The PDK used here is IHP SG13G2 with a modified .lib file: the timing, capacitance and power values were changed, while the .lef, .gds and wire RC files are unchanged. All results below are for the modified .lib, and differ from what the original PDK gives.

`src/rtl/serial_adder_ctrl_if.sv`:
```
// Start/done handshake and operand/result bundle for serial_adder_ctrl.
// The overflow signal exists only when SERIAL_ADDER_OVERFLOW_EN is defined.
interface serial_adder_ctrl_if #(
   parameter int unsigned WIDTH = 8
);
   logic             start;
   logic [WIDTH-1:0] a;
   logic [WIDTH-1:0] b;
   logic             c_in;
   logic             busy;
   logic             done;
   logic [WIDTH-1:0] sum;
   logic             c_out;
`ifdef SERIAL_ADDER_OVERFLOW_EN
   logic             overflow;
`endif

   modport master (
      output start, a, b, c_in,
`ifdef SERIAL_ADDER_OVERFLOW_EN
      input  overflow,
`endif
      input  busy, done, sum, c_out
   );

   modport slave (
      input  start, a, b, c_in,
`ifdef SERIAL_ADDER_OVERFLOW_EN
      output overflow,
`endif
      output busy, done, sum, c_out
   );
endinterface

```
`src/rtl/serial_adder_ctrl.sv`:
```
// Bit-serial adder: one full-adder bit per cycle, WIDTH-bit result with start/done handshake.
// Optional signed-overflow output is enabled by defining SERIAL_ADDER_OVERFLOW_EN.
module serial_adder_ctrl #(
   parameter int unsigned WIDTH = 8
) (
   input  logic                clk,
   input  logic                rst_n,
   serial_adder_ctrl_if.slave  bus
);
   localparam int unsigned CntW = (WIDTH > 1) ? $clog2(WIDTH) : 1;

   typedef enum logic [1:0] {StIdle, StRun, StDone} state_e;

   state_e           state_q;
   logic [WIDTH-1:0] a_sr_q;
   logic [WIDTH-1:0] b_sr_q;
   // Holds the WIDTH-1 most recent sum bits; the current FA bit completes the word.
   logic [WIDTH-2:0] s_sr_q;
   logic             carry_q;
   logic [CntW-1:0]  cnt_q;

   logic             fa_sum;
   logic             fa_cout;
   logic             last_bit;
   logic [WIDTH-1:0] s_next;

   // Single-bit full-adder cell fed from the operand LSBs and the carry flop.
   always_comb begin
      fa_sum   = a_sr_q[0] ^ b_sr_q[0] ^ carry_q;
      fa_cout  = (a_sr_q[0] & b_sr_q[0]) | (carry_q & (a_sr_q[0] ^ b_sr_q[0]));
      s_next   = {fa_sum, s_sr_q};
      last_bit = (cnt_q == CntW'(WIDTH - 1));
   end

   always_ff @(posedge clk or negedge rst_n) begin
      if (!rst_n) begin
         state_q      <= StIdle;
         a_sr_q       <= '0;
         b_sr_q       <= '0;
         s_sr_q       <= '0;
         carry_q      <= 1'b0;
         cnt_q        <= '0;
         bus.busy     <= 1'b0;
         bus.done     <= 1'b0;
         bus.sum      <= '0;
         bus.c_out    <= 1'b0;
`ifdef SERIAL_ADDER_OVERFLOW_EN
         bus.overflow <= 1'b0;
`endif
      end else begin
         bus.done <= 1'b0;
         case (state_q)
            StIdle, StDone: begin
               if (bus.start) begin
                  a_sr_q   <= bus.a;
                  b_sr_q   <= bus.b;
                  carry_q  <= bus.c_in;
                  cnt_q    <= '0;
                  state_q  <= StRun;
                  bus.busy <= 1'b1;
               end else begin
                  state_q  <= StIdle;
                  bus.busy <= 1'b0;
               end
            end
            StRun: begin
               a_sr_q  <= a_sr_q >> 1;
               b_sr_q  <= b_sr_q >> 1;
               s_sr_q  <= s_next[WIDTH-1:1];
               carry_q <= fa_cout;
               cnt_q   <= cnt_q + 1'b1;
               if (last_bit) begin
                  bus.sum      <= s_next;
                  bus.c_out    <= fa_cout;
`ifdef SERIAL_ADDER_OVERFLOW_EN
                  bus.overflow <= carry_q ^ fa_cout;
`endif
                  state_q      <= StDone;
                  bus.busy     <= 1'b0;
                  bus.done     <= 1'b1;
               end
            end
            default: begin
               state_q  <= StIdle;
               bus.busy <= 1'b0;
            end
         endcase
      end
   end
endmodule

```
`src/flat_wrapper.sv`:
```
// flat-port wrapper written by rule: the top's interface ports become plain ports
module serial_adder_ctrl_flat 
#(
   parameter int unsigned WIDTH = 8
)
  (clk, rst_n, bus_start, bus_a, bus_b, bus_c_in, bus_busy, bus_done, bus_sum, bus_c_out);
  serial_adder_ctrl_if #(.WIDTH(WIDTH)) bus_i ();
  input  logic clk;
  input  logic rst_n;
  input wire logic [$bits(bus_i.start)-1:0] bus_start;
  input wire logic [$bits(bus_i.a)-1:0] bus_a;
  input wire logic [$bits(bus_i.b)-1:0] bus_b;
  input wire logic [$bits(bus_i.c_in)-1:0] bus_c_in;
  output wire logic [$bits(bus_i.busy)-1:0] bus_busy;
  output wire logic [$bits(bus_i.done)-1:0] bus_done;
  output wire logic [$bits(bus_i.sum)-1:0] bus_sum;
  output wire logic [$bits(bus_i.c_out)-1:0] bus_c_out;
  assign bus_i.start = bus_start;
  assign bus_i.a = bus_a;
  assign bus_i.b = bus_b;
  assign bus_i.c_in = bus_c_in;
  assign bus_busy = bus_i.busy;
  assign bus_done = bus_i.done;
  assign bus_sum = bus_i.sum;
  assign bus_c_out = bus_i.c_out;
  serial_adder_ctrl #(.WIDTH(WIDTH)) u_core (.clk(clk), .rst_n(rst_n), .bus(bus_i));
endmodule
```
`config.mk`:
```
export PLATFORM = ihp-sg13g2
export DESIGN_NAME = serial_adder_ctrl_flat
export DESIGN_NICKNAME = d
export VERILOG_FILES = /design/src/rtl/serial_adder_ctrl_if.sv /design/src/rtl/serial_adder_ctrl.sv /design/src/flat_wrapper.sv
export SDC_FILE = /design/constraint.sdc
export NUM_CORES = 1
export LEC_CHECK = 0
export ABC_CLOCK_PERIOD_IN_PS = 880
export BUFFER_PORTS_ARGS = -buffer_cell sg13g2_buf_2
export CAP_MARGIN = 15
export CORE_UTILIZATION = 55
export DETAILED_ROUTE_END_ITERATION = 12
export LIB_FILES = /design/modified/sg13g2_stdcell_typ_1p20V_25C.lib
export PLACE_DENSITY_LB_ADDON = 0.15
export SETUP_SLACK_MARGIN = 0.3
export SYNTH_ARGS = -nofsm -noshare
export SYNTH_HDL_FRONTEND = slang
export SYNTH_SLANG_ARGS = --single-unit
```
`constraint.sdc`:
```
create_clock -name clk -period 0.88 [get_ports clk]
set_input_delay 0.176 -clock clk [delete_from_list [all_inputs] [get_ports clk]]
set_output_delay 0.176 -clock clk [all_outputs]
set_load 0.02 [all_outputs]
```
`ihp-sg13g2_excerpts/config.mk`:
```
# Excerpt of ihp-sg13g2/config.mk
# A value set with ?= is a default, which the design's own settings replace.
export DONT_USE_CELLS += \
sg13g2_lgcp_1 \
sg13g2_sighold \
sg13g2_slgcp_1 \
sg13g2_dfrbp_2
export IO_PLACER_V ?= Metal2
export IO_PLACER_H ?= Metal3
export CORE_MARGIN ?= 17.5
export PLACE_DENSITY ?= 0.65
export MIN_ROUTING_LAYER    ?= Metal2
export MAX_ROUTING_LAYER    ?= Metal5
```
`ihp-sg13g2_excerpts/tech.lef`:
```
# Excerpt of ihp-sg13g2/lef/sg13g2_tech.lef
LAYER Metal2
  TYPE ROUTING ;
  DIRECTION VERTICAL ;
  PITCH 0.48 ;
  WIDTH 0.20 ;
END Metal2
LAYER Metal3
  TYPE ROUTING ;
  DIRECTION HORIZONTAL ;
  PITCH 0.42 ;
  WIDTH 0.20 ;
END Metal3
LAYER Metal4
  TYPE ROUTING ;
  DIRECTION VERTICAL ;
  PITCH 0.48 ;
  WIDTH 0.20 ;
END Metal4
LAYER Metal5
  TYPE ROUTING ;
  DIRECTION HORIZONTAL ;
  PITCH 0.42 ;
  WIDTH 0.20 ;
END Metal5
# Excerpt of ihp-sg13g2/lef/sg13g2_stdcell.lef
SITE CoreSite
  CLASS CORE ;
  SIZE 0.48 BY 3.78 ;
END CoreSite
```
`ihp-sg13g2_excerpts/setRC.tcl`:
```
# Excerpt of ihp-sg13g2/setRC.tcl
# Resistance in kohm and capacitance in pF, per um of wire. Final timing uses extracted values instead.
set_layer_rc -layer Metal2 -resistance 2.53519E-03 -capacitance 1.69121E-04
set_layer_rc -layer Metal3 -resistance 1.54329E-03 -capacitance 1.82832E-04
set_layer_rc -layer Metal4 -resistance 6.31424E-04 -capacitance 1.66454E-04
set_layer_rc -layer Metal5 -resistance 6.84051E-04 -capacitance 8.57431E-05
set_wire_rc -signal -resistance 2.07259E-03 -capacitance 1.73072E-04
set_wire_rc -clock -resistance 2.48603E-03 -capacitance 1.44812E-04
```
`ihp-sg13g2_excerpts/modified/cells.lib`:
```
/* modified .lib (not the original values) */
/* An excerpt, not the whole library; the values are the modified ones that the flow read. Cells:
   for some kinds of gate, the type with the most total area after synthesis of run 1. It also
   covers part of the worst setup path after synthesis of run 1. Some of that path's arcs have their
   delay table, with only the index points near the path's slews and loads. Of an arc's conditions,
   only those that set its delay on the path are kept. Further tables are examples, with their first
   few index points only. Everything else is left out. */
/* /design/modified/sg13g2_stdcell_typ_1p20V_25C.lib (modified) */
library (sg13g2_stdcell_typ_1p20V_25C) {
  delay_model : table_lookup;
  capacitive_load_unit (1,pf);
  leakage_power_unit : "1pW";
  time_unit : "1ns";
  voltage_unit : "1V";
  nom_voltage : 1.2;
  power_lut_template (POWER_7x7ds1) {
    variable_1 : input_transition_time;
    variable_2 : total_output_net_capacitance;
  }
  lu_table_template (TIMING_DELAY_7x7ds1) {
    variable_1 : input_net_transition;
    variable_2 : total_output_net_capacitance;
  }
  power_lut_template (passive_POWER_7x1ds1) {
    variable_1 : input_transition_time;
  }
  cell (sg13g2_a21oi_1) {
    area : 9.072;
    cell_leakage_power : 76.6996;
    pin (Y) {
      direction : "output";
      function : "!((A1*A2)+B1)";
      timing () {
        related_pin : "A1";
        timing_sense : negative_unate;
        timing_type : combinational;
        cell_rise (TIMING_DELAY_7x7ds1) {
          index_1 ("0.0186, 0.0966");
          index_2 ("0.001, 0.0234, 0.039");
          values ( \
            "0.0318989, 0.121518, 0.18274", \
            "0.0494005, 0.14359, 0.205101" \
          );
        }
      }
    }
    pin (A1) {
      direction : "input";
      capacitance : 0.00298378;
    }
    pin (A2) {
      direction : "input";
      capacitance : 0.003019;
    }
    pin (B1) {
      direction : "input";
      capacitance : 0.00284951;
    }
  }
  cell (sg13g2_and3_1) {
    area : 12.7008;
    cell_leakage_power : 99.7302;
    pin (X) {
      direction : "output";
      function : "(A*B*C)";
      timing () {
        related_pin : "A";
        timing_sense : positive_unate;
        timing_type : combinational;
        cell_rise (TIMING_DELAY_7x7ds1) {
          index_1 ("0.0186, 0.0966");
          index_2 ("0.001, 0.0234");
          values ( \
            "0.0997894, 0.183714", \
            "0.135087, 0.219578" \
          );
        }
      }
    }
    pin (A) {
      direction : "input";
      capacitance : 0.00251036;
    }
    pin (B) {
      direction : "input";
      capacitance : 0.00248927;
    }
    pin (C) {
      direction : "input";
      capacitance : 0.00249726;
    }
  }
  cell (sg13g2_buf_2) {
    area : 9.072;
    pin (X) {
      direction : "output";
      function : "A";
      timing () {
        related_pin : "A";
        timing_sense : positive_unate;
        timing_type : combinational;
        cell_rise (TIMING_DELAY_7x7ds1) {
          index_1 ("0.0186, 0.0966, 0.174");
          index_2 ("0.001, 0.0468");
          values ( \
            "0.0420512, 0.0946515", \
            "0.0701313, 0.123542", \
            "0.0882998, 0.142822" \
          );
        }
      }
    }
    pin (A) {
      direction : "input";
      capacitance : 0.0024621;
    }
  }
  cell (sg13g2_buf_4) {
    area : 14.5152;
    cell_leakage_power : 226.027;
    pin (X) {
      direction : "output";
      function : "A";
      timing () {
        related_pin : "A";
        timing_sense : positive_unate;
        timing_type : combinational;
        cell_rise (TIMING_DELAY_7x7ds1) {
          index_1 ("0.0186, 0.0966");
          index_2 ("0.001, 0.0936, 0.156");
          values ( \
            "0.053147, 0.109854, 0.142871", \
            "0.0844215, 0.142015, 0.17486" \
          );
        }
      }
    }
    pin (A) {
      direction : "input";
      capacitance : 0.00348002;
    }
  }
  cell (sg13g2_dfrbpq_1) {
    area : 48.9888;
    cell_leakage_power : 377.782;
    pin (Q) {
      direction : "output";
      function : "IQ";
      timing () {
        related_pin : "CLK";
        timing_sense : non_unate;
        timing_type : rising_edge;
        cell_rise (TIMING_DELAY_7x7ds1) {
          index_1 ("0.0186, 0.0966");
          index_2 ("0.0234, 0.039, 0.0648");
          values ( \
            "0.161736, 0.193357, 0.245822", \
            "0.189582, 0.221288, 0.273492" \
          );
        }
      }
    }
    pin (CLK) {
      direction : "input";
      capacitance : 0.00227114;
      internal_power () {
        rise_power (passive_POWER_7x1ds1) {
          index_1 ("0.0186, 0.0966");
          values ( \
            "0.017233, 0.0166304" \
          );
        }
      }
    }
    pin (D) {
      direction : "input";
      capacitance : 0.00116409;
    }
    pin (RESET_B) {
      direction : "input";
      capacitance : 0.00417106;
    }
    ff (IQ,IQN) {
      clear : "RESET_B'";
      clocked_on : "CLK";
      next_state : "D";
    }
  }
  cell (sg13g2_inv_1) {
    area : 5.4432;
    cell_leakage_power : 26.4613;
    pin (Y) {
      direction : "output";
      function : "!(A)";
      timing () {
        related_pin : "A";
        timing_sense : negative_unate;
        timing_type : combinational;
        cell_rise (TIMING_DELAY_7x7ds1) {
          index_1 ("0.0186, 0.0966, 0.174");
          index_2 ("0.001, 0.0234, 0.039");
          values ( \
            "0.0146009, 0.0602768, 0.0909773", \
            "0.0282817, 0.0904391, 0.122363", \
            "0.0351161, 0.114331, 0.149978" \
          );
        }
      }
    }
    pin (A) {
      direction : "input";
      capacitance : 0.00278143;
    }
  }
  cell (sg13g2_mux2_1) {
    area : 18.144;
    cell_leakage_power : 152.73;
    pin (X) {
      direction : "output";
      function : "(!S*A0)+(S*A1)";
      timing () {
        related_pin : "A1";
        timing_sense : positive_unate;
        timing_type : combinational;
        cell_fall (TIMING_DELAY_7x7ds1) {
          index_1 ("0.0186, 0.0966");
          index_2 ("0.001, 0.0234");
          values ( \
            "0.060136, 0.106496", \
            "0.0797785, 0.126751" \
          );
        }
      }
      timing () {
        related_pin : "S";
        timing_sense : negative_unate;
        timing_type : combinational;
        when : "(A0 * !A1)";
        cell_fall (TIMING_DELAY_7x7ds1) {
          index_1 ("0.0186, 0.0966");
          index_2 ("0.001, 0.0234");
          values ( \
            "0.0859363, 0.126904", \
            "0.106635, 0.147558" \
          );
        }
      }
      internal_power () {
        related_pin : "S";
        rise_power (POWER_7x7ds1) {
          index_1 ("0.0186, 0.0966, 0.174");
          index_2 ("0.001, 0.0234, 0.039");
          values ( \
            "0.0149767, 0.0156047, 0.01565", \
            "0.014826, 0.0154221, 0.0155185", \
            "0.0147745, 0.0152538, 0.0153554" \
          );
        }
      }
    }
    pin (A0) {
      direction : "input";
      capacitance : 0.00208541;
    }
    pin (A1) {
      direction : "input";
      capacitance : 0.00216346;
    }
    pin (S) {
      direction : "input";
      capacitance : 0.00378773;
    }
  }
  cell (sg13g2_nand2b_1) {
    area : 9.072;
    pin (Y) {
      direction : "output";
      function : "!(!A_N*B)";
      timing () {
        related_pin : "A_N";
        timing_sense : positive_unate;
        timing_type : combinational;
        cell_rise (TIMING_DELAY_7x7ds1) {
          index_1 ("0.0186, 0.0966");
          index_2 ("0.001, 0.0234, 0.039");
          values ( \
            "0.0453182, 0.10228, 0.140143", \
            "0.0743338, 0.131792, 0.169818" \
          );
        }
      }
    }
    pin (A_N) {
      direction : "input";
      capacitance : 0.00172648;
    }
    pin (B) {
      direction : "input";
      capacitance : 0.00232953;
    }
  }
  cell (sg13g2_nand3_1) {
    area : 9.072;
    cell_leakage_power : 35.7458;
    pin (Y) {
      direction : "output";
      function : "!(A*B*C)";
      internal_power () {
        related_pin : "C";
        rise_power (POWER_7x7ds1) {
          index_1 ("0.0186, 0.0966");
          index_2 ("0.001, 0.0234, 0.039");
          values ( \
            "0.00388838, 0.00390808, 0.00384259", \
            "0.00353736, 0.00373168, 0.0037221" \
          );
        }
      }
    }
    pin (A) {
      direction : "input";
      capacitance : 0.00221742;
    }
    pin (B) {
      direction : "input";
      capacitance : 0.00231731;
    }
    pin (C) {
      direction : "input";
      capacitance : 0.00229396;
    }
  }
  cell (sg13g2_nor2b_1) {
    area : 9.072;
    cell_leakage_power : 98.9961;
    pin (Y) {
      direction : "output";
      function : "!(A+!B_N)";
      timing () {
        related_pin : "A";
        timing_sense : negative_unate;
        timing_type : combinational;
        cell_rise (TIMING_DELAY_7x7ds1) {
          index_1 ("0.0186, 0.0966");
          index_2 ("0.001, 0.0234");
          values ( \
            "0.0233125, 0.110938", \
            "0.0384477, 0.134218" \
          );
        }
      }
    }
    pin (A) {
      direction : "input";
      capacitance : 0.00289425;
    }
    pin (B_N) {
      direction : "input";
      capacitance : 0.00224327;
    }
  }
  cell (sg13g2_o21ai_1) {
    area : 9.072;
    cell_leakage_power : 53.1888;
    pin (Y) {
      direction : "output";
      function : "!((A1+A2)*B1)";
      timing () {
        related_pin : "A1";
        timing_sense : negative_unate;
        timing_type : combinational;
        cell_rise (TIMING_DELAY_7x7ds1) {
          index_1 ("0.0186, 0.0966");
          index_2 ("0.001, 0.0234");
          values ( \
            "0.0441154, 0.147594", \
            "0.0629299, 0.168981" \
          );
        }
      }
    }
    pin (A1) {
      direction : "input";
      capacitance : 0.00249495;
    }
    pin (A2) {
      direction : "input";
      capacitance : 0.00247204;
    }
    pin (B1) {
      direction : "input";
      capacitance : 0.00237513;
    }
  }
  cell (sg13g2_or3_1) {
    area : 12.7008;
    cell_leakage_power : 57.3038;
    pin (X) {
      direction : "output";
      function : "(A+B+C)";
      timing () {
        related_pin : "A";
        timing_sense : positive_unate;
        timing_type : combinational;
        cell_rise (TIMING_DELAY_7x7ds1) {
          index_1 ("0.0186, 0.0966");
          index_2 ("0.001, 0.0234");
          values ( \
            "0.0626197, 0.128231", \
            "0.102279, 0.168273" \
          );
        }
      }
    }
    pin (A) {
      direction : "input";
      capacitance : 0.00179002;
    }
    pin (B) {
      direction : "input";
      capacitance : 0.00174406;
    }
    pin (C) {
      direction : "input";
      capacitance : 0.00165813;
    }
  }
  cell (sg13g2_xnor2_1) {
    area : 14.5152;
    cell_leakage_power : 171.395;
    pin (Y) {
      direction : "output";
      function : "!(A^B)";
      timing () {
        related_pin : "A";
        timing_sense : non_unate;
        timing_type : combinational;
        cell_rise (TIMING_DELAY_7x7ds1) {
          index_1 ("0.0186, 0.0966");
          index_2 ("0.001, 0.0234");
          values ( \
            "0.0478686, 0.164045", \
            "0.0721053, 0.192353" \
          );
        }
      }
    }
    pin (A) {
      direction : "input";
      capacitance : 0.00483474;
    }
    pin (B) {
      direction : "input";
      capacitance : 0.00437595;
    }
  }
}
```
Results with the modified .lib:
# Word-level counts from Yosys, hierarchy flattened
# Cells that the tools add are included.
# totals
input_bits	20
elab_cells	42
reg_bits	40
output_inout_bits	11
# classes
eq_ne	5
n_reduce_logical	5
add_sub_neg	1
muxes	16
bitwise	5
# ops
op	count
$pmux 8 s2	2
$mux 8	2
$mux 1	6
$pmux 3 s2	1
$pmux 1 s2	2
$pmux 2 s2	1
$reduce_and 2->1	2
$add 3x1->3 const B	1
$eq 3x3->1 const B	1
$mux 3	1
$and 1x1->1	2
$eq 2x1->1 const B	1
$eq 2x2->1 const B	1
$logic_not 2->1	1
$mux 2	1
$ne 2x1->1 const B	1
$ne 2x2->1 const B	1
$reduce_bool 2->1	1
$reduce_or 2->1	1
$xor 1x1->1	2
$or 1x1->1	1

# Depth between registers and ports, before layout
# Gate-level depths: netlist of run 1.
# depth
depth_word	4
ltp_mapped	5
depth_no_buf	3

# Worst setup path before layout of run 1
# Ideal clock, no wire load.
# synth_timing
path_type	reg2reg
startpoint	reg u_core.state_q[0]
endpoint	reg u_core.b_sr_q[0]
setup_ns	0.086
period_less_slack_ns	0.618
path_slack_ns	0.262
arrival_ns	0.532
required_ns	0.794
stages_incl_launch_ff	6
path_buffers	2
cell_sequence	dfrbpq_1 -> nand2b_1 -> buf_2 -> buf_4 -> mux2_1 -> mux2_1
# synth_between
elab_chain_cells	4
elab_cells_between_ends	8
classes_between	eq/ne: 3; mux: 1; reduce/logical: 4
# synth_rtl
element	line	text
from (decl)	serial_adder_ctrl.sv:14	state_e state_q;
from (signal assigned)	serial_adder_ctrl.sv:37	state_q <= StIdle;
from (signal assigned)	serial_adder_ctrl.sv:59	state_q <= StRun;
from (signal assigned)	serial_adder_ctrl.sv:62	state_q <= StIdle;
$eq 2x2->1 / $logic_not 2->1 (equally long branches)	serial_adder_ctrl.sv:52	case (state_q)
$reduce_or 2->1	serial_adder_ctrl.sv:52	
$ne 2x2->1 (no source line) / $reduce_bool 2->1 (equally long branches)	--	
$reduce_and 2->1 (no source line)	--	
to (signal assigned)	serial_adder_ctrl.sv:56	b_sr_q <= bus.b;
to (signal assigned)	serial_adder_ctrl.sv:68	b_sr_q <= b_sr_q >> 1;
to (decl)	serial_adder_ctrl.sv:16	logic [WIDTH-1:0] b_sr_q;
# Several ways; a longest one is shown, not always the timed one.
# A chain may end at the register's enable or synchronous reset.

# Worst setup path after layout of run 1
# layout_timing
startpoint	reg u_core.cnt_q[0]
endpoint	reg, netlist name u_core.bus.sum[7]
# layout_between
elab_chain_cells	2
# layout_rtl
element	line	text
from (decl)	serial_adder_ctrl.sv:20	logic [CntW-1:0] cnt_q;
from (signal assigned)	serial_adder_ctrl.sv:71	cnt_q <= cnt_q + 1'b1;
$eq 3x3->1	serial_adder_ctrl.sv:32	last_bit = (cnt_q == CntW'(WIDTH - 1));
$reduce_and 2->1 (no source line)	--	
# No other way between the ends.

# Use of the excerpt's cells after synthesis of run 1
# synth_cell_usage
cell	count	total_area_um2
dfrbpq_1	39	1910.6
mux2_1	45	816.5
nand3_1	5	45.4
o21ai_1	5	45.4
buf_4	3	43.5
buf_2	4	36.3
xnor2_1	2	29.0
or3_1	2	25.4
a21oi_1	2	18.1
nand2b_1	2	18.1
nor2b_1	2	18.1
inv_1	3	16.3
and3_1	1	12.7
types not in the excerpt (6)	8	87.1
all cells	123	3122.6

# Cell delays on the worst setup path before layout of run 1
# Ideal clock, no wire load.
# synth_launch
path_type	reg2reg
launch_clock_arrival_ns	0.0000
# synth_path_arcs
cell	arc	edges	in_slew_ns	fanout	output_load_pF	arc_delay_ns	out_arrival_ns
dfrbpq_1	CLK to Q	rise to rise	0.0000	4	0.0271	0.1627	0.1627
nand2b_1	A_N to Y	rise to rise	0.0862	1	0.0025	0.0743	0.2370
buf_2	A to X	rise to rise	0.0221	4	0.0149	0.0593	0.2963
buf_4	A to X	rise to rise	0.0316	10	0.0382	0.0812	0.3775
mux2_1	S to X	rise to fall	0.0411	1	0.0021	0.0940	0.4715
mux2_1	A1 to X	fall to fall	0.0206	1	0.0012	0.0610	0.5324
# synth_capture
arrival_ns	0.5324
required_ns	0.7944
path_slack_ns	0.2620

Results with the modified .lib:
==> results by group, run 1 <==
Final layout
  – Final Core Density: 0.734
  – Sequential Area: between 1500 and 2000 um2
  – Final nets: 210
  – Share of cells above drive strength 1: 0.320
  – Area growth, synth to finish: 26.5%
  – Final design area excluding fillers: 3950 um2
  – Multi-input gate area: roughly 1100 um2
  – Fill cells: 225
  – Post-Layout Cell Count: 194
  – Ant. Diodes: 0

Routing
  – Initial DRT Pass Iterations: 4
  – DR WL/cell: 25.8 um
  – Vias post-DR: about 1100
  – DRT Wirelength: approximately 5000 um
  – DRC Markers: 0
  – Iteration-0 DRC Markers: 63
  – Detail Route Antenna Nets: 0
  – Vias per cell: between 5 and 6

Floorplan
  – Core area: 5380 um2
  – Die area: ~12000 um2
  – Boundary pin count: 31
  – Initial Util: 0.581
  – Die Ht: ~110 um
  – Chip Width: between 100 and 150 um
  – Well tap count: 0
  – Rows: 19

Setup path
  – CP endpoint kind: flop
  – Worst EP required: approximately 0.95 ns
  – Critical path class: flop to flop
  – Reg-to-reg endpoint: u_core.bus.sum[7]
  – Worst-path maximum fanout: 6
  – Setup slack, reg-to-reg: ~0.25 ns
  – WP data arrival: 0.70 ns
  – Number of cells on the worst reg-to-reg path: 4
  – Worst r2r src: u_core.cnt_q[0]
  – Type of origin of the critical path: flop

Yosys
  – #FFs+latches synth: 39
  – Post-synth top cells: mux2_1 (45), dfrbpq_1 (39), nand3_1 (5), o21ai_1 (5), buf_2 (4)
  – Synth top area share: 0.612
  – Count leader, synth: mux2_1
  – Post-synthesis sequential area ratio: 0.612
  – Area contributors post-synth: dfrbpq_1 (61%), mux2_1 (26%), nand3_1 (1.5%)
  – Mapped Area: between 3000 and 4000 um2
  – Syn avg cell area: 25.4 um2
  – Synth Warn #: 1
  – Cell count after synthesis: around 120
  – Prevailing post-synth register cell: dfrbpq_1
  – Area leader, netlist: dfrbpq_1
  – Library cells used by synthesis: 19
  – Syn_nets: 143

Timing
  – Final Hold Viols: 0
  – Minimum clock period: around 0.63 ns
  – Setup ws final: around 0.25 ns
  – Setup violators final: 0
  – Relative slew slack: 0.946
  – Least-Margin Pin Slew: ~0.14 ns
  – TNS Setup: 0 ns
  – Top achievable clock speed: 1600 MHz
  – Slew Viols, Final: 0
  – Fin Hold WS: ~0.14 ns
  – Number of max-fanout violations in the final report: 0
  – RSZ-0062 raised after global routing: yes
  – Skew final: 0.00395 ns
  – Fin crit share: 0.711

Outcome
  – Status: complete, no violations

Placement
  – Port bufs: 30
  – Placed cell area: between 3000 and 4000 um2
  – HPWL Detailed: 3550 um
  – Gpl congestion: roughly 0.47
  – Placed cell count: between 150 and 200
  – Placement Setup Slack: 0.139 ns

Clocking
  – Clock root cell: buf_4
  – CTS sink cnt: 39
  – CTS tree: done
  – CTS max path bufs: 2
  – Worst skew pair latency: 0.16 ns
  – CTS Buf Count: 9
  – CTS Hold Bufs: 0
  – Clock transition at path regs: 0.03 ns
  – H-Tree Depth: 3

GRT
  – Pin count of the biggest net entering global routing: 9
  – First-pass GRT wire length: approximately 7500 um
  – GR Overflow Total: 0
  – Initial antenna violation count: 0
  – Vias in the first global route: around 1100
  – Total GRT Usage: 0.0591

Power
  – Peak supply drop: about 0.020 V
  – Total power: ~9 mW
  – Power density cells: 2250 nW/um2
  – Pleak: about 89 nW

Hold path
  – Hold worst-path end: u_core.b_sr_q[7]
  – Hold Crit Start: bus_b[7]
  – Worst hold path depth: 3
  – Worst hold-check path type: primary input to flop

Flow run
  – Maxcap violations: 0
[state kept, by name (all words and copies together) (netlist names)]
signal	count
u_core.a_sr_q	8
u_core.b_sr_q	8
u_core.bus.sum	8
u_core.state_q	2
u_core.bus.c_out	1
u_core.s_sr_q	7
u_core.carry_q	1
u_core.cnt_q	3
u_core.bus.done	1
[worst max-delay path: stages, from the launching register on]
cell,delay [ns]
dfrbpq_2,0.13
and3_1,0.15
nor2b_2,0.11
buf_8,0.07
mux2_1,0.09
[repair_timing]
action,CTS,global route
setup endpoints to repair,29,33
setup buffers,8,7
pin swaps,1,9
resized for setup,9,20
[cells in the final DEF (no fill, tap or decap)]
cell type / Yosys / routed
mux2_1: 45 / 45
dfrbpq_1: 39 / 36
buf_2: 4 / 35
buf_1: 0 / 24
buf_4: 3 / 13
o21ai_1: 5 / 5
nand3_1: 5 / 5
buf_8: 1 / 4
inv_1: 3 / 3
buf_16: 0 / 3
dfrbpq_2: 0 / 3
nor2b_1: 2 / 2
nor2_1: 2 / 2
xnor2_1: 2 / 2
or3_1: 2 / 2
nand2b_2: 0 / 1
and3_1: 1 / 1
nor2b_2: 1 / 1
nand2b_1: 2 / 1
nor3_1: 1 / 1
a21o_1: 1 / 1
a21oi_1: 2 / 1
nand2_1: 2 / 1
nand2_2: 0 / 1
a21oi_2: 0 / 1
[how the worst max path moves through the flow]
stage	startpoint	endpoint	slack, ns
2_1_floorplan	u_core.cnt_q[0]	u_core.bus.c_out	0.30
3_3_place_gp	bus_start	u_core.cnt_q[1]	0.15
3_5_place_dp	bus_start	u_core.a_sr_q[4]	0.14
4_1_cts	u_core.cnt_q[1]	u_core.bus.sum[3]	0.26
5_1_grt	u_core.cnt_q[0]	u_core.bus.sum[5]	0.22
6_report	u_core.cnt_q[0]	u_core.bus.sum[7]	0.25
[per-layer routing]
metal   global-route usage  routed length [um]  up-vias
Metal1                   -                   -      600
Metal5                   0                   0        -
Metal3              0.0813                1940       25
Metal2               0.166                2940      484
Metal4            0.000792                 120        0
[cell type report]
type                    instances  share of cell area
repair buffers                 64               0.186
clock buffers                  15              0.0446
flip-flops and latches         39               0.485
inverters                       3             0.00413
multi-input cells              73               0.280
[cells by family (layout without fill, tap and decap cells)]
kind of cell           count (synthesis)  in the layout  share of synthesized area
multiplexers                          45             45                      0.261
AO/OA/AOI/OAI                          8              8                     0.0244
buffers and inverters                 11             82                     0.0383
XOR/XNOR                               2              2                    0.00930
flip-flops                            39             39                      0.612
AND/OR/NAND/NOR                       18             18                     0.0546
[power breakdown]
part | internal, mW | switching [mW]
registers | 5.34 | 0.235
clock network | 0.446 | 0.341
logic | 1.82 | 0.707
total | 7.61 | 1.28
Power figures use the tool's default switching activity.
==> inputs of run 2 (changes only) <==
ABC_CLOCK_PERIOD_IN_PS = 800   (was 880)
clock period = 0.8 ns   (was 0.88 ns; I/O delays follow)
Results with the modified .lib:
==> run 2 against run 1 <==
Combinational power rose by 36%; utilization increased by 6.6 points; highest routed layer unchanged; hold slack worse by 0.017 ns.
==> results by group, run 2 (synthesis gave the netlist of run 1 again) <==
Outcome
  – Status: complete, no violations

Final layout
  – Biggest registers after layout: u_core.a_sr_q: 8 flops, u_core.b_sr_q: 8 flops, u_core.bus.sum: 8 flops
  – Most frequent cells in the layout: mux2_1 (45), buf_1 (31), dfrbpq_1 (25), buf_2 (24), buf_8 (22)
  – Area growth, synth to finish: 37.8%
  – Final nets: 220
  – Multi-input gate area: about 1100 um2
  – Sequential Area: 1940 um2
  – Most common cell after layout, fill and taps aside: mux2_1
  – Fill cells: approximately 190
  – Final Core Density: 0.800
  – Share of cells above drive strength 1: 0.376
  – Final design area excluding fillers: 4300 um2
  – Ant. Diodes: 0

Floorplan
  – Core area: about 5400 um2
  – Well tap count: 0
  – Die area: between 10000 and 15000 um2
  – Chip Width: roughly 110 um
  – Die Ht: ~110 um
  – Rows: 19
  – Initial Util: 0.581
  – Boundary pin count: 31

Setup path
  – WP data arrival: roughly 0.70 ns
  – Worst-path maximum fanout: 6
  – Critical Path Stages: 4
  – Setup slack, reg-to-reg: roughly 0.16 ns
  – Number of cells on the worst reg-to-reg path: 4
  – Crit path to: u_core.bus.sum[0]
  – Worst Path Buf+Inv: 1
  – CP endpoint kind: flop
  – CP peak stage delay: around 0.15 ns
  – Critical path class: flop to flop
  – Reg-to-reg endpoint: u_core.bus.sum[0]
  – Type of origin of the critical path: flop
  – CP max-delay cell: and3_1
  – Worst EP required: a little under 0.9 ns
  – Worst r2r src: u_core.cnt_q[0]
  – Crit-path leading delay family: simple AND/OR/NAND/NOR gates
  – Crit path cell chain: and3_1, nor2b_2, buf_8, mux2_1
  – Worst Setup SP: u_core.cnt_q[0]

Flow run
  – Maxcap violations: 0

Clocking
  – CTS max path bufs: 2
  – CTS sink cnt: 39
  – CTS Hold Bufs: 0
  – CTS tree: done
  – Clock transition at path regs: approximately 0.030 ns
  – Worst skew pair latency: 0.15 ns
  – Clock root cell: buf_4
  – H-Tree Depth: 3
  – CTS Buf Count: 9

Timing
  – Fin crit share: 0.797
  – Number of max-fanout violations in the final report: 0
  – Minimum clock period: 0.638 ns
  – Relative slew slack: 0.936
  – Top achievable clock speed: 1570 MHz
  – Least-Margin Pin Slew: 0.161 ns
  – Slew Viols, Final: 0
  – Final Hold Viols: 0
  – Setup violators final: 0
  – RSZ-0062 raised after global routing: yes
  – Skew final: between 0.003 and 0.004 ns
  – TNS Setup: 0 ns
  – Fin Hold WS: between 0.1 and 0.15 ns

GRT
  – Vias in the first global route: roughly 1300
  – Initial antenna violation count: 0
  – Pin count of the biggest net entering global routing: 9
  – First-pass GRT wire length: 8400 um
  – GR Overflow Total: 0
  – Total GRT Usage: 0.0638

Placement
  – HPWL Detailed: 3500 um
  – Port bufs: 30
  – Gpl congestion: between 0.4 and 0.5
  – Placed cell area: around 3400 um2

Power
  – Power density cells: 2460 nW/um2
  – Pleak: slightly above 80 nW
  – Peak supply drop: roughly 0.011 V

Routing
  – Vias post-DR: roughly 1200
  – DRT Wirelength: approximately 5400 um
  – Detail Route Antenna Nets: 0
  – DRC Markers: 0
  – DR WL/cell: 26.2 um
  – Iteration-0 DRC Markers: between 50 and 60
  – Vias per cell: between 5 and 6
  – Initial DRT Pass Iterations: 4

Hold path
  – Worst hold-check path type: primary input to flop
  – Hold Crit Start: bus_b[7]
[run 2: layout make-up]
class | count | area share
Timing Repair Buffer | 74 | 0.246
Multi-Input combinational cell | 73 | 0.258
Clock buffer | 16 | 0.0426
Inverter | 3 | 0.00379
Sequential cell | 39 | 0.450
[run 2: worst min-delay path by stage]
stage	end	cells after the start	slack, ns
3_3_place_gp	u_core.cnt_q[0]	1	0.19
2_1_floorplan	u_core.cnt_q[0]	1	0.19
4_1_cts	u_core.b_sr_q[7]	3	0.12
6_report	u_core.b_sr_q[7]	3	0.13
3_5_place_dp	u_core.cnt_q[0]	1	0.20
5_1_grt	u_core.a_sr_q[7]	3	0.12
[run 2: routing by layer]
metal,global-route usage,share of wire,wire [um],up-vias
Metal1,-,-,-,619
Metal2,0.183,0.61,3260,536
Metal3,0.0854,0.37,1970,29
Metal4,0,0.027,147,0
Metal5,0,0,0,-
[run 2: worst min-delay path: cells and delay by family]
| kind | cells | cell delay, ns |
|---|---|---|
| AO/OA/AOI/OAI | 1 | 0.03 |
| buffers and inverters | 2 | 0.06 |
[run 2: power by group]
group | internal (mW) | switching (mW)
clock network | 0.505 | 0.385
logic | 2.55 | 0.879
registers | 5.93 | 0.316
[run 2: timing repair]
item,in CTS,in global routing
gates resized for setup,47,15
hold endpoints to repair,0,0
endpoints found under the setup margin,49,50
setup buffers,22,5
pin swaps,6,1
[run 2: metrics by stage]
stage               worst slack, ns  std cells  total power, mW
floorplan                     0.219        123             8.13
global placement              0.114        162             8.40
detailed placement           0.0869        162             8.49
CTS                           0.175        200             10.3
global route                  0.137        205             10.9
finish                        0.162        205             10.6
